### config.mk
export PLATFORM = asap7
export DESIGN_NAME = alu_sequencer
export DESIGN_NICKNAME = d
export VERILOG_FILES = /design/src/rtl/alu_pkg.sv /design/src/rtl/alu_seq_check.sv /design/src/rtl/alu_sequencer.sv
export SDC_FILE = /design/constraint.sdc
export NUM_CORES = 1
export LEC_CHECK = 0
export ABC_AREA = 1
export BUFFER_PORTS_ARGS = -buffer_cell BUFx2_ASAP7_75t_R
export CAP_MARGIN = 10
export CORE_MARGIN = 2.5
export CORE_UTILIZATION = 48
export CORNER = TC
export CTS_CLUSTER_SIZE = 12
export DETAILED_ROUTE_END_ITERATION = 7
export PLACE_DENSITY = 0.79
export SLEW_MARGIN = 40
export SYNTH_ARGS = -nofsm -noshare
export SYNTH_HDL_FRONTEND = slang
export SYNTH_SLANG_ARGS = --single-unit
### constraint.sdc
# times in ps, capacitances in fF
create_clock -name clk -period 230 [get_ports clk]
set_clock_uncertainty 20 [all_clocks]
set_input_delay 11.5 -clock clk [delete_from_list [all_inputs] [get_ports clk]]
set_output_delay 11.5 -clock clk [all_outputs]
set_load 5 [all_outputs]
### src/rtl/alu_pkg.sv
// alu_pkg -- shared definitions for the ALU sequencer.
//   MODE_*    : alu_mode encodings driven to the external combinational ALU
//   state_t   : sequencer FSM states
//   NIB_*     : LSB position of each operation's nibble inside res_out
package alu_pkg;

  localparam logic [1:0] MODE_ADD = 2'd0;
  localparam logic [1:0] MODE_SUB = 2'd1;
  localparam logic [1:0] MODE_XOR = 2'd2;
  localparam logic [1:0] MODE_AND = 2'd3;

  localparam int NIB_W   = 4;
  localparam int NIB_ADD = 0;
  localparam int NIB_SUB = 4;
  localparam int NIB_XOR = 8;
  localparam int NIB_AND = 12;

  typedef enum logic [1:0] {
    ST_IDLE  = 2'd0,
    ST_ISSUE = 2'd1,
    ST_DONE  = 2'd2
  } state_t;

endpackage

### src/rtl/alu_seq_check.sv
// alu_seq_check -- reference model for the external ALU. Compares every
// nibble captured during ISSUE against the value computed here and raises a
// sticky error flag on any difference.
//   clk, rst_n        : clock, async active-low reset
//   start             : request accepted this cycle, clears err
//   cap_en            : a nibble is captured at the end of this cycle
//   a, b, c_in, mode  : operands and mode currently driven to the ALU
//   result, c_out     : ALU response being captured
//   err               : sticky mismatch flag
module alu_seq_check
  import alu_pkg::*;
(
  input  logic       clk,
  input  logic       rst_n,
  input  logic       start,
  input  logic       cap_en,
  input  logic [2:0] a,
  input  logic [2:0] b,
  input  logic       c_in,
  input  logic [1:0] mode,
  input  logic [2:0] result,
  input  logic       c_out,
  output logic       err
);

  logic [3:0] expected;

  always_comb begin
    expected = 4'd0;
    case (mode)
      MODE_ADD: expected = {1'b0, a} + {1'b0, b} + {3'b000, c_in};
      // the ALU supplies its own carry-in of 1 for subtraction
      MODE_SUB: expected = {1'b0, a} + {1'b0, ~b} + 4'd1;
      MODE_XOR: expected = {1'b0, a ^ b};
      default:  expected = {1'b0, a & b};
    endcase
  end

  always_ff @(posedge clk or negedge rst_n) begin
    if (!rst_n) begin
      err <= 1'b0;
    end else if (start) begin
      err <= 1'b0;
    end else if (cap_en && ({c_out, result} != expected)) begin
      err <= 1'b1;
    end
  end

endmodule

### src/rtl/alu_sequencer.sv
// alu_sequencer -- accepts one {a, b, c_in} request, walks an external
// combinational ALU through ADD, SUB, XOR and AND (one mode per cycle) and
// presents the four results packed as {AND, XOR, SUB, ADD}, each nibble
// {c_out, result[2:0]}.
//   clk, rst_n               : clock, async active-low reset
//   in_valid/in_ready        : request handshake; in_a, in_b, in_c_in operands
//   alu_a/alu_b/alu_mode/alu_c_in : registered drive to the external ALU
//   alu_result/alu_c_out     : external ALU response
//   out_valid/out_ready      : result handshake; res_out packed results
//   err                      : sticky checker mismatch flag
// Optional feature: define ALU_SEQ_CHECK_EN to build the internal result
// checker (alu_seq_check); otherwise err is tied low.
//
// state    | meaning
// ST_IDLE  | waiting for a request (in_ready high once out of reset)
// ST_ISSUE | four cycles, alu_mode 0..3, capturing one nibble per cycle
// ST_DONE  | results held until out_valid && out_ready
module alu_sequencer
  import alu_pkg::*;
(
  input  logic        clk,
  input  logic        rst_n,
  input  logic        in_valid,
  output logic        in_ready,
  input  logic [2:0]  in_a,
  input  logic [2:0]  in_b,
  input  logic        in_c_in,
  output logic [2:0]  alu_a,
  output logic [2:0]  alu_b,
  output logic [1:0]  alu_mode,
  output logic        alu_c_in,
  input  logic [2:0]  alu_result,
  input  logic        alu_c_out,
  output logic        out_valid,
  input  logic        out_ready,
  output logic [15:0] res_out,
  output logic        err
);

  state_t state;

  // in_ready is a register rather than a decode of state so that it stays low
  // while reset is held and rises on the first edge after release.
  always_ff @(posedge clk or negedge rst_n) begin
    if (!rst_n) begin
      state     <= ST_IDLE;
      in_ready  <= 1'b0;
      alu_a     <= 3'd0;
      alu_b     <= 3'd0;
      alu_mode  <= MODE_ADD;
      alu_c_in  <= 1'b0;
      res_out   <= 16'd0;
      out_valid <= 1'b0;
    end else begin
      case (state)
        ST_IDLE: begin
          in_ready <= 1'b1;
          if (in_valid && in_ready) begin
            alu_a    <= in_a;
            alu_b    <= in_b;
            alu_c_in <= in_c_in;
            alu_mode <= MODE_ADD;
            in_ready <= 1'b0;
            state    <= ST_ISSUE;
          end
        end
        ST_ISSUE: begin
          case (alu_mode)
            MODE_ADD: res_out[NIB_ADD +: NIB_W] <= {alu_c_out, alu_result};
            MODE_SUB: res_out[NIB_SUB +: NIB_W] <= {alu_c_out, alu_result};
            MODE_XOR: res_out[NIB_XOR +: NIB_W] <= {alu_c_out, alu_result};
            default:  res_out[NIB_AND +: NIB_W] <= {alu_c_out, alu_result};
          endcase
          if (alu_mode == MODE_AND) begin
            alu_mode <= MODE_ADD;
            state    <= ST_DONE;
          end else begin
            alu_mode <= alu_mode + 2'd1;
          end
        end
        ST_DONE: begin
          // out_valid is registered off DONE, so it rises one edge after the
          // final capture (the 5th edge after the accept edge).
          if (!out_valid) begin
            out_valid <= 1'b1;
          end else if (out_ready) begin
            out_valid <= 1'b0;
            in_ready  <= 1'b1;
            state     <= ST_IDLE;
          end
        end
        default: begin
          state    <= ST_IDLE;
          alu_mode <= MODE_ADD;
        end
      endcase
    end
  end

`ifdef ALU_SEQ_CHECK_EN
  logic accept;
  logic cap_en;

  assign accept = (state == ST_IDLE) && in_valid && in_ready;
  assign cap_en = (state == ST_ISSUE);

  alu_seq_check u_check (
    .clk    (clk),
    .rst_n  (rst_n),
    .start  (accept),
    .cap_en (cap_en),
    .a      (alu_a),
    .b      (alu_b),
    .c_in   (alu_c_in),
    .mode   (alu_mode),
    .result (alu_result),
    .c_out  (alu_c_out),
    .err    (err)
  );
`else
  assign err = 1'b0;
`endif

endmodule

==> impl_metrics.toml, run 1 <==
[detailed_routing]
wl_m2_um = 150
wl_per_cell_um = 1.48
route.m3.wl_um = 261
drc_errors = 0
wl_um = 497
antenna_left = 0
dr.pass1.iters = 3
m4_length_um = 48
viasPerCell = 5.15
vias = 1724
drt_iter0_markers = 26

[die]
rows = 24
die_area_um2 = 140
die_w_um = 11.8
die_h_um = 11.8
pin_count = 43
start_util_pct = 51.2
core_um2 = 43.7

[critical_path]
r2r_start = "state[0]"
reg2reg_slack_ps = 10
start_kind = "flop"
path_cells = "BUFx6f > INVx2 > BUFx4f"
critical-path-top-delay-family = "buffers and inverters"
cp-endpoint = "alu_mode[1]"
startpoint = "alu_mode[1]"
path_depth = 3
r2r_cells = 5
cp-end-kind = "output pin"
cp_slowest_cell = "DFFASRHQNx1"
cp_max_fo = 6
arrival_ps = 192
r2r_end = "alu_b[2]"
cp.required_ps = 199
slowest_delay_ps = 68
path_buf_inv = 3
worstSetupPathType = "reg2out"

[clock_network]
cts_tree = "done"
clockBufferDepth = 2
clk_pin_slew_ps = 27
cts_buffers = 5
ctsHtreeMaxLevel = 2
root_buffer = "BUFx2"
clkLatencyLatePin_ps = 48
cts.sinks = 29

[synth]
ys_top_cells_by_area = "DFFASRHQNx1 49%, NAND2x1 9.8%, INVx1 8.0%, OAI21x1 7.8%, AO21x1 4.3%"
yosysTopAreaCell = "DFFASRHQNx1"
syn_area_um2 = 22.4
ys_seq_area_share_pct = 49.1
ys.warnings.count = 1
netlist.area_leader.share_pct = 49.1
ys.flop_type = "DFFASRHQNx1"
yosysUniqueCellTypes = 22
ys_async_sr_fraction_pct = 100
avgSynthCellArea_um2 = 0.138
synth_seq_cells = 29
syn_inst = 162
netlist_top_cells_count = "41 x INVx1, 29 x DFFASRHQNx1, 25 x NAND2x1"
synth.most_common_cell = "INVx1"

[power]
vdd_drop_max_v = 0.00621
p_int_mw = 0.540
power_frac_seq_pct = 28.2
p_sw_share_pct = 47.1
p_switching_mw = 0.481
power.density_nw_per_um2 = 31500
finalPower_mw = 1.02
p_clk_share_pct = 8.5
power_leakage_nw = 21.2
p_comb_share_pct = 63.3

[timing]
finalCritPeriodShare_pct = 97.0
rsz0062_at_grt = "no"
hold_viol_final = 0
period_minus_slack_ps = 223
slew_headroom_pct = 59.0
clock.fmax_mhz = 4480
tns_ps = 0
slew_viol_final = 0
setup_viol = 0
tightest_slew_ps = 131
fin_hold_ws_ps = 2.49

[hold_path]
holdPathStages = 5
hp-class = "in2reg"

[grt]
grt_overflow = 0
grt_pass1_vias = 1711
track_usage_pct = 4.53
grt_max_degree = 30
grt_pass1_wl_um = 804

[finish]
nets = 303
fillers = 227
stdcell_count = 335
drive_above_1_share_pct = 39.4
syn_to_final_growth_pct = 44.6
final_core_util_pct = 74.1
antenna_cells = 0

[placed_design]
port-buffer-count = 41
place_congestion = 0.515
place.detailed.hpwl_um = 366
placed_cells = 285

[status]
status = "completed"

[flow_run]
maxCapViolations = 0
per-layer routing:
layer  vias to the layer above  part of all wire (%)  GRT usage, %
M7                           -                     0             0
M6                           0                     0             0
M2                         909                    30          8.00
M5                           0                   7.2          2.42
M4                          35                   9.7          2.00
M3                          80                    53          9.64
M1                         700                     -             -
worst min-delay path, cell delays in order:
cell and delay (ps):
BUFx2 15, BUFx2 17, BUFx2 19, NOR3x1 13, NOR2x1 9
per-stage QoR:
stage / instance area, um2 / setup slack (ps)
floorplan: 23.6 / -4.89
global placement: 28.2 / 6.34
detailed placement: 28.2 / 3.44
CTS: 31.7 / 0.966
global route: 32.4 / 0.555
finish: 32.4 / 6.96
flip-flops by register name (all words and copies together), names as in the netlist:
name	flops
res_out	16
alu_a	3
alu_b	3
alu_mode	2
state	2
alu_c_in	1
in_ready	1
out_valid	1
layout by cell type (no fill, tap or decap):
master       instances
AND2x4               1
AND3x1               1
AO21x1              11
AOI21x1              4
BUFx10               1
BUFx2               82
BUFx3               15
BUFx4f               1
BUFx6f               3
DFFASRHQNx1         29
INVx1               40
INVx2                2
INVx4                2
NAND2x1             24
NAND2x2              3
NAND3x2              1
NOR2x1               7
NOR2x2               1
NOR3x1               5
OA21x2               1
OAI21x1             15
OR3x1                8
TIEHIx1             29
TIELOx1              1
power by group through the flow:
stage	logic (mW)	clock network [mW]	registers, mW
finish	0.646	0.0871	0.288
detailed placement	0.606	0	0.294
global placement	0.601	0	0.293
floorplan	0.475	0	0.291
global route	0.679	0.0929	0.291
CTS	0.625	0.0878	0.287
cell type report:
| class | instances | area (um2) | share of cell area (%) |
|---|---|---|---|
| sequential | 29 | 11.0 | 33.9 |
| multi-input combinational | 82 | 8.60 | 26.6 |
| timing repair buffer | 96 | 7.48 | 23.1 |
| inverter | 44 | 2.04 | 6.30 |
| tap | 48 | 1.40 | 4.32 |
| tie | 30 | 1.31 | 4.05 |
| clock buffer | 6 | 0.569 | 1.76 |
worst min-delay path by stage:
| stage | startpoint | endpoint | slack [ps] |
|---|---|---|---|
| 2_1_floorplan | rst_n | alu_a[0] | -30 |
| 3_3_place_gp | in_a[0] | alu_a[0] | 13 |
| 3_5_place_dp | in_b[2] | alu_b[2] | 14 |
| 4_1_cts | alu_c_out | res_out[11] | 2 |
| 5_1_grt | alu_c_out | res_out[11] | 1 |
| 6_report | alu_c_out | res_out[11] | 2 |
repair_timing:
item / 4_1_cts / 5_1_grt
setup buffers: 1 / 5
gates resized for setup: 2 / 5
pin swaps: 0 / 1
hold endpoints to repair: 57 / 0
setup endpoints to repair: 1 / 8
hold buffers: 38 / 0
cells by family after synthesis:
group / after synthesis / synth area share (%)
buf+inv: 49 / 13.0
simple gates: 51 / 22.9
compound gates: 31 / 14.6
flops: 29 / 49.1
other cells: 2 / 0.390
Power figures use the tool's default switching activity.
==> run 2: changes to the inputs <==
--- a/config.mk
+++ b/config.mk
@@ -18,3 +18,4 @@
 export SYNTH_ARGS = -nofsm -noshare
 export SYNTH_HDL_FRONTEND = slang
 export SYNTH_SLANG_ARGS = --single-unit
+export TNS_END_PERCENT = 5
==> constraint.sdc (replaced) <==
# times in ps, capacitances in fF
create_clock -name clk -period 230 [get_ports clk]
set_clock_uncertainty 20 [all_clocks]
set_input_delay 69 -clock clk [delete_from_list [all_inputs] [get_ports clk]]
set_output_delay 69 -clock clk [all_outputs]
set_load 5 [all_outputs]
==> run 2 against run 1 <==
Against the previous run:
- the run now ends with negative setup slack unresolved
- combinational power increased by 7.7%
- clock power increased by 37%
- routed wire length decreased by 10%
- critical path depth unchanged
- fmax decreased by 14%
- highest routed layer unchanged
==> impl_metrics.toml, run 2 (synthesis gave the netlist of run 1 again) <==
[critical_path]
r2r_cells = 6
r2r_end = "res_out[2]"
cp-end-kind = "output pin"
cp_max_fo = 2
arrival_ps = 170
cp.required_ps = 141
cp-endpoint = "alu_mode[0]"
startpoint = "alu_mode[0]"
r2r_start = "alu_mode[0]"
worstSetupPathType = "reg2out"
start_kind = "flop"
reg2reg_slack_ps = -0.1

[timing]
finalCritPeriodShare_pct = 112
slew_headroom_pct = 61.1
setup_viol = 28
clock.fmax_mhz = 3870
tightest_slew_ps = 125
fin_ws_ps = -28.7
hold_viol_final = 0
period_minus_slack_ps = 259
fin_hold_ws_ps = 13.1
slew_viol_final = 0
rsz0062_at_grt = "yes"

[detailed_routing]
wl_per_cell_um = 1.46
antenna_left = 0
dr.pass1.iters = 4
drc_errors = 0
wl_um = 445
route.m3.wl_um = 220
m4_length_um = 42
wl_m2_um = 143
vias = 1596
drt_iter0_markers = 26
viasPerCell = 5.25

[status]
failed_checks = "negative setup slack"
status = "complete, but fails checks"

[placed_design]
port-buffer-count = 41
place.detailed.hpwl_um = 361
dpl-instance-area_um2 = 28.6
place_congestion = 0.506
pre_cts_slack_ps = -5.89

[finish]
fillers = 230
final_core_util_pct = 71.3
nets = 270
largest_reg_flops = 16
antenna_cells = 0
reg.largest.list = "res_out x16, alu_a x3, alu_b x3"
drive_above_1_share_pct = 35.2
stdcell_area_um2 = 31.2
final_common_cell = "BUFx3"
final_cell_mix = "41 x BUFx3, 34 x INVx1, 29 x DFFASRHQNx1, 29 x TIEHIx1, 22 x NAND2x1"
syn_to_final_growth_pct = 39.1
top_register = "res_out"

[die]
die_area_um2 = 140
die_w_um = 11.8
core_um2 = 43.7
start_util_pct = 51.2
rows = 24
pin_count = 43
die_h_um = 11.8

[grt]
grt_pass1_wl_um = 692
grt_overflow = 0
grt_pass1_vias = 1498
grt_max_degree = 30
track_usage_pct = 3.93

[clock_network]
hold_buffers = 0
cts.sinks = 29
clk_pin_slew_ps = 28
cts_tree = "done"
cts_buffers = 5
ctsHtreeMaxLevel = 2
clockBufferDepth = 2
root_buffer = "BUFx2"
clkLatencyLatePin_ps = 49

[hold_path]
hp-class = "in2reg"

[power]
power.density_nw_per_um2 = 35600
finalPower_mw = 1.11
vdd_drop_max_v = 0.00688
power_leakage_nw = 21.1

[flow_run]
maxCapViolations = 0
==> run 2: per-layer routing <==
layer	track usage, %	part of all wire (%)	vias up
M1	-	-	636
M2	7.18	32	844
M3	7.82	49	84
M4	1.88	9.4	32
M5	2.39	8.8	0
M6	0	0	0
M7	0	0	-
==> run 2: power breakdown <==
group          total [mW]  switching (mW)  leakage (nW)  internal (mW)
Clock               0.119          0.0504          1.13         0.0690
Sequential          0.293          0.0381          5.04          0.255
Combinational       0.696           0.405          14.9          0.292
Total                1.11           0.493          21.1          0.615
==> run 2: what timing repair did <==
| action | in CTS | in global routing |
|---|---|---|
| gates resized for setup | 34 | 16 |
| setup buffers | 4 | 3 |
| setup endpoints to repair | 32 | 41 |
| pin swaps | 1 | 6 |
| hold endpoints to repair | 0 | 0 |
==> run 2: cell type report <==
class,instances,area [um2],share of cell area (%)
Tap cell,48,1.40,4.49
Sequential cell,29,11.0,35.3
Multi-Input combinational cell,82,8.65,27.7
Tie cell,30,1.31,4.21
Timing Repair Buffer,63,5.77,18.5
Clock buffer,8,0.919,2.95
Inverter,44,2.13,6.83
==> run 2: through the flow <==
| stage | instances | TNS (ps) |
|---|---|---|
| after floorplan | 190 | -19.6 |
| after global placement | 289 | -14.1 |
| after detailed placement | 289 | -45.1 |
| after CTS | 301 | -386 |
| after global routing | 304 | -523 |
| final | 304 | -331 |
==> run 2: critical path, cell delays in order, from the launching register on <==
cell and delay (ps):
DFFASRHQNx1 66, BUFx3 27, INVx4 8, BUFx6f 18
==> run 2: worst min-delay path by stage <==
stage / start / to / cells past startpoint
floorplan: rst_n / alu_a[0] / 0
global placement: out_valid / out_valid / 1
detailed placement: out_valid / out_valid / 1
CTS: in_b[2] / alu_b[2] / 3
global route: in_a[2] / alu_a[2] / 3
finish: in_b[2] / alu_b[2] / 3
==> run 3: changes to the inputs <==
--- a/config.mk
+++ b/config.mk
@@ -14,6 +14,7 @@
 export CTS_CLUSTER_SIZE = 12
 export DETAILED_ROUTE_END_ITERATION = 7
 export PLACE_DENSITY = 0.79
+export RECOVER_POWER = 100
 export SLEW_MARGIN = 40
 export SYNTH_ARGS = -nofsm -noshare
 export SYNTH_HDL_FRONTEND = slang
==> run 3 against run 2 <==
Against the previous run:
- clock power barely moved
- via count fell by 0.13%
- combinational power barely moved
- critical path type unchanged
- largest power group unchanged
- worst hold slack did not move
- global-route usage did not move
- cell count did not move
- fmax barely moved
- the flow still finishes with violations (negative setup slack)
- count of clock-buffer cells in the layout did not move
- die area did not move
- routed wire length did not move
==> impl_metrics.toml, run 3 (synthesis gave the netlist of run 1 again) <==
[detailed_routing]
wl_um = 445
wl_per_cell_um = 1.46
antenna_left = 0
drc_errors = 0
drt_iter0_markers = 26
vias = 1594
viasPerCell = 5.24
dr.pass1.iters = 4

[timing]
slew_headroom_pct = 61.1
finalCritPeriodShare_pct = 113
clock.fmax_mhz = 3860
setup_viol = 28
slew_viol_final = 0
hold_viol_final = 0
tightest_slew_ps = 125
rsz0062_at_grt = "yes"
fin_ws_ps = -28.8
period_minus_slack_ps = 259

[power]
finalPower_mw = 1.11
vdd_drop_max_v = 0.00688
power.density_nw_per_um2 = 35500
power_leakage_nw = 21.0

[grt]
grt_most_used_layer = "M3"
m3_usage_pct = 7.82
grt_pass1_vias = 1498
grt_overflow = 0
grt_max_degree = 30
grt_pass1_wl_um = 692
grt.m4_usage_pct = 1.88
use_m2_pct = 7.18
track_usage_pct = 3.93

[placed_design]
place_congestion = 0.506
placed_cells = 289
port-buffer-count = 41
dpl-instance-area_um2 = 28.6
place.detailed.hpwl_um = 361

[critical_path]
slowest_delay_ps = 66
cp_slowest_cell = "DFFASRHQNx1"
path_cells = "BUFx3 > INVx4 > BUFx6f"
cp.required_ps = 141
worstSetupPathType = "reg2out"
arrival_ps = 170
path_buf_inv = 3
cp-end-kind = "output pin"
start_kind = "flop"
critical-path-top-delay-family = "flip-flops"
cp_max_fo = 2

[finish]
nets = 270
largest_reg_flops = 16
reg.largest.list = "res_out x16, alu_a x3, alu_b x3"
antenna_cells = 0
top_register = "res_out"
stdcell_area_um2 = 31.1
stdcell_count = 304
final_cell_mix = "40 x BUFx3, 35 x INVx1, 29 x DFFASRHQNx1, 29 x TIEHIx1, 22 x NAND2x1"
drive_above_1_share_pct = 34.8
syn_to_final_growth_pct = 39.0
final_common_cell = "BUFx3"

[clock_network]
cts_buffers = 5
cts.sinks = 29
cts_tree = "done"
root_buffer = "BUFx2"
clkLatencyLatePin_ps = 49
ctsHtreeMaxLevel = 2
clk_pin_slew_ps = 28
clockBufferDepth = 2

[die]
core_um2 = 43.7
die_h_um = 11.8
die_area_um2 = 140
rows = 24
pin_count = 43
start_util_pct = 51.2
die_w_um = 11.8

[status]
failed_checks = "negative setup slack"
status = "complete, but fails checks"

[hold_path]
hp-class = "in2reg"

[flow_run]
maxCapViolations = 0
## run 3: changes by cell type in the layout (fill, tap and decap cells not counted)
cell	delta
BUFx2	+1
BUFx3	-1
INVx1	+1
INVx2	-1
## run 3: layout make-up
class                      count  area, um2
fill                         229       12.6
sequential                    29       11.0
multi-input combinational     82       8.65
timing repair buffer          63       5.76
inverter                      44       2.11
tap                           48       1.40
tie                           30       1.31
clock buffer                   8      0.919
## run 3: stage by stage
step           util (%)  setup slack, ps  hold WS (ps)  TNS, ps
2_1_floorplan         -            -4.89          27.8    -19.6
3_3_place_gp       65.3            -3.69          36.5    -14.1
3_5_place_dp       65.3            -5.89          37.3    -45.1
4_1_cts            69.7            -29.6          12.1     -386
5_1_grt            71.2            -33.3          10.1     -527
6_report           71.2            -28.8          13.1     -331
## run 3: worst reg2reg max path, stage by stage, from the launching register on
cell         delay (ps)
DFFASRHQNx1          64
BUFx3                25
BUFx3                23
NAND2x2              14
BUFx3                22
OR3x1                31
NAND2x1              12
## run 3: worst paths after layout
| check | slack [ps] | start | endpoint | cells past startpoint |
|---|---|---|---|---|
| min in group asynchronous | 16 | rst_n | res_out[10] | 1 |
| hold / removal | 13 | in_b[2] | alu_b[2] | 3 |
| setup / recovery | -29 | alu_mode[0] | alu_mode[0] | 3 |
| setup reg to reg | -0.2 | alu_mode[0] | res_out[2] | 6 |
| max in group asynchronous | 144 | rst_n | res_out[15] | 1 |
| hold reg to reg | 48 | res_out[14] | res_out[14] | 3 |
## run 3: power breakdown
group / internal, mW / leakage [nW] / switching (mW)
clock network: 0.0690 / 1.13 / 0.0505
logic: 0.291 / 14.8 / 0.405
registers: 0.255 / 5.04 / 0.0376
total: 0.614 / 21.0 / 0.493
## run 3: what timing repair did
action / CTS / global route
gates resized for setup: 34 / 16
setup endpoints to repair: 32 / 41
hold buffers: 0 / 0
gates cloned: 0 / 0
pin swaps: 1 / 6
setup buffers: 4 / 3
## run 3: routing by layer
metal  part of all wire, %  vias to the layer above  wire (um)
M7                       0                        -          0
M6                       0                        0          0
M5                     8.8                        0         39
M4                     9.4                       32         42
M3                      49                       84        220
M2                      32                      842        143
M1                       -                      636          -
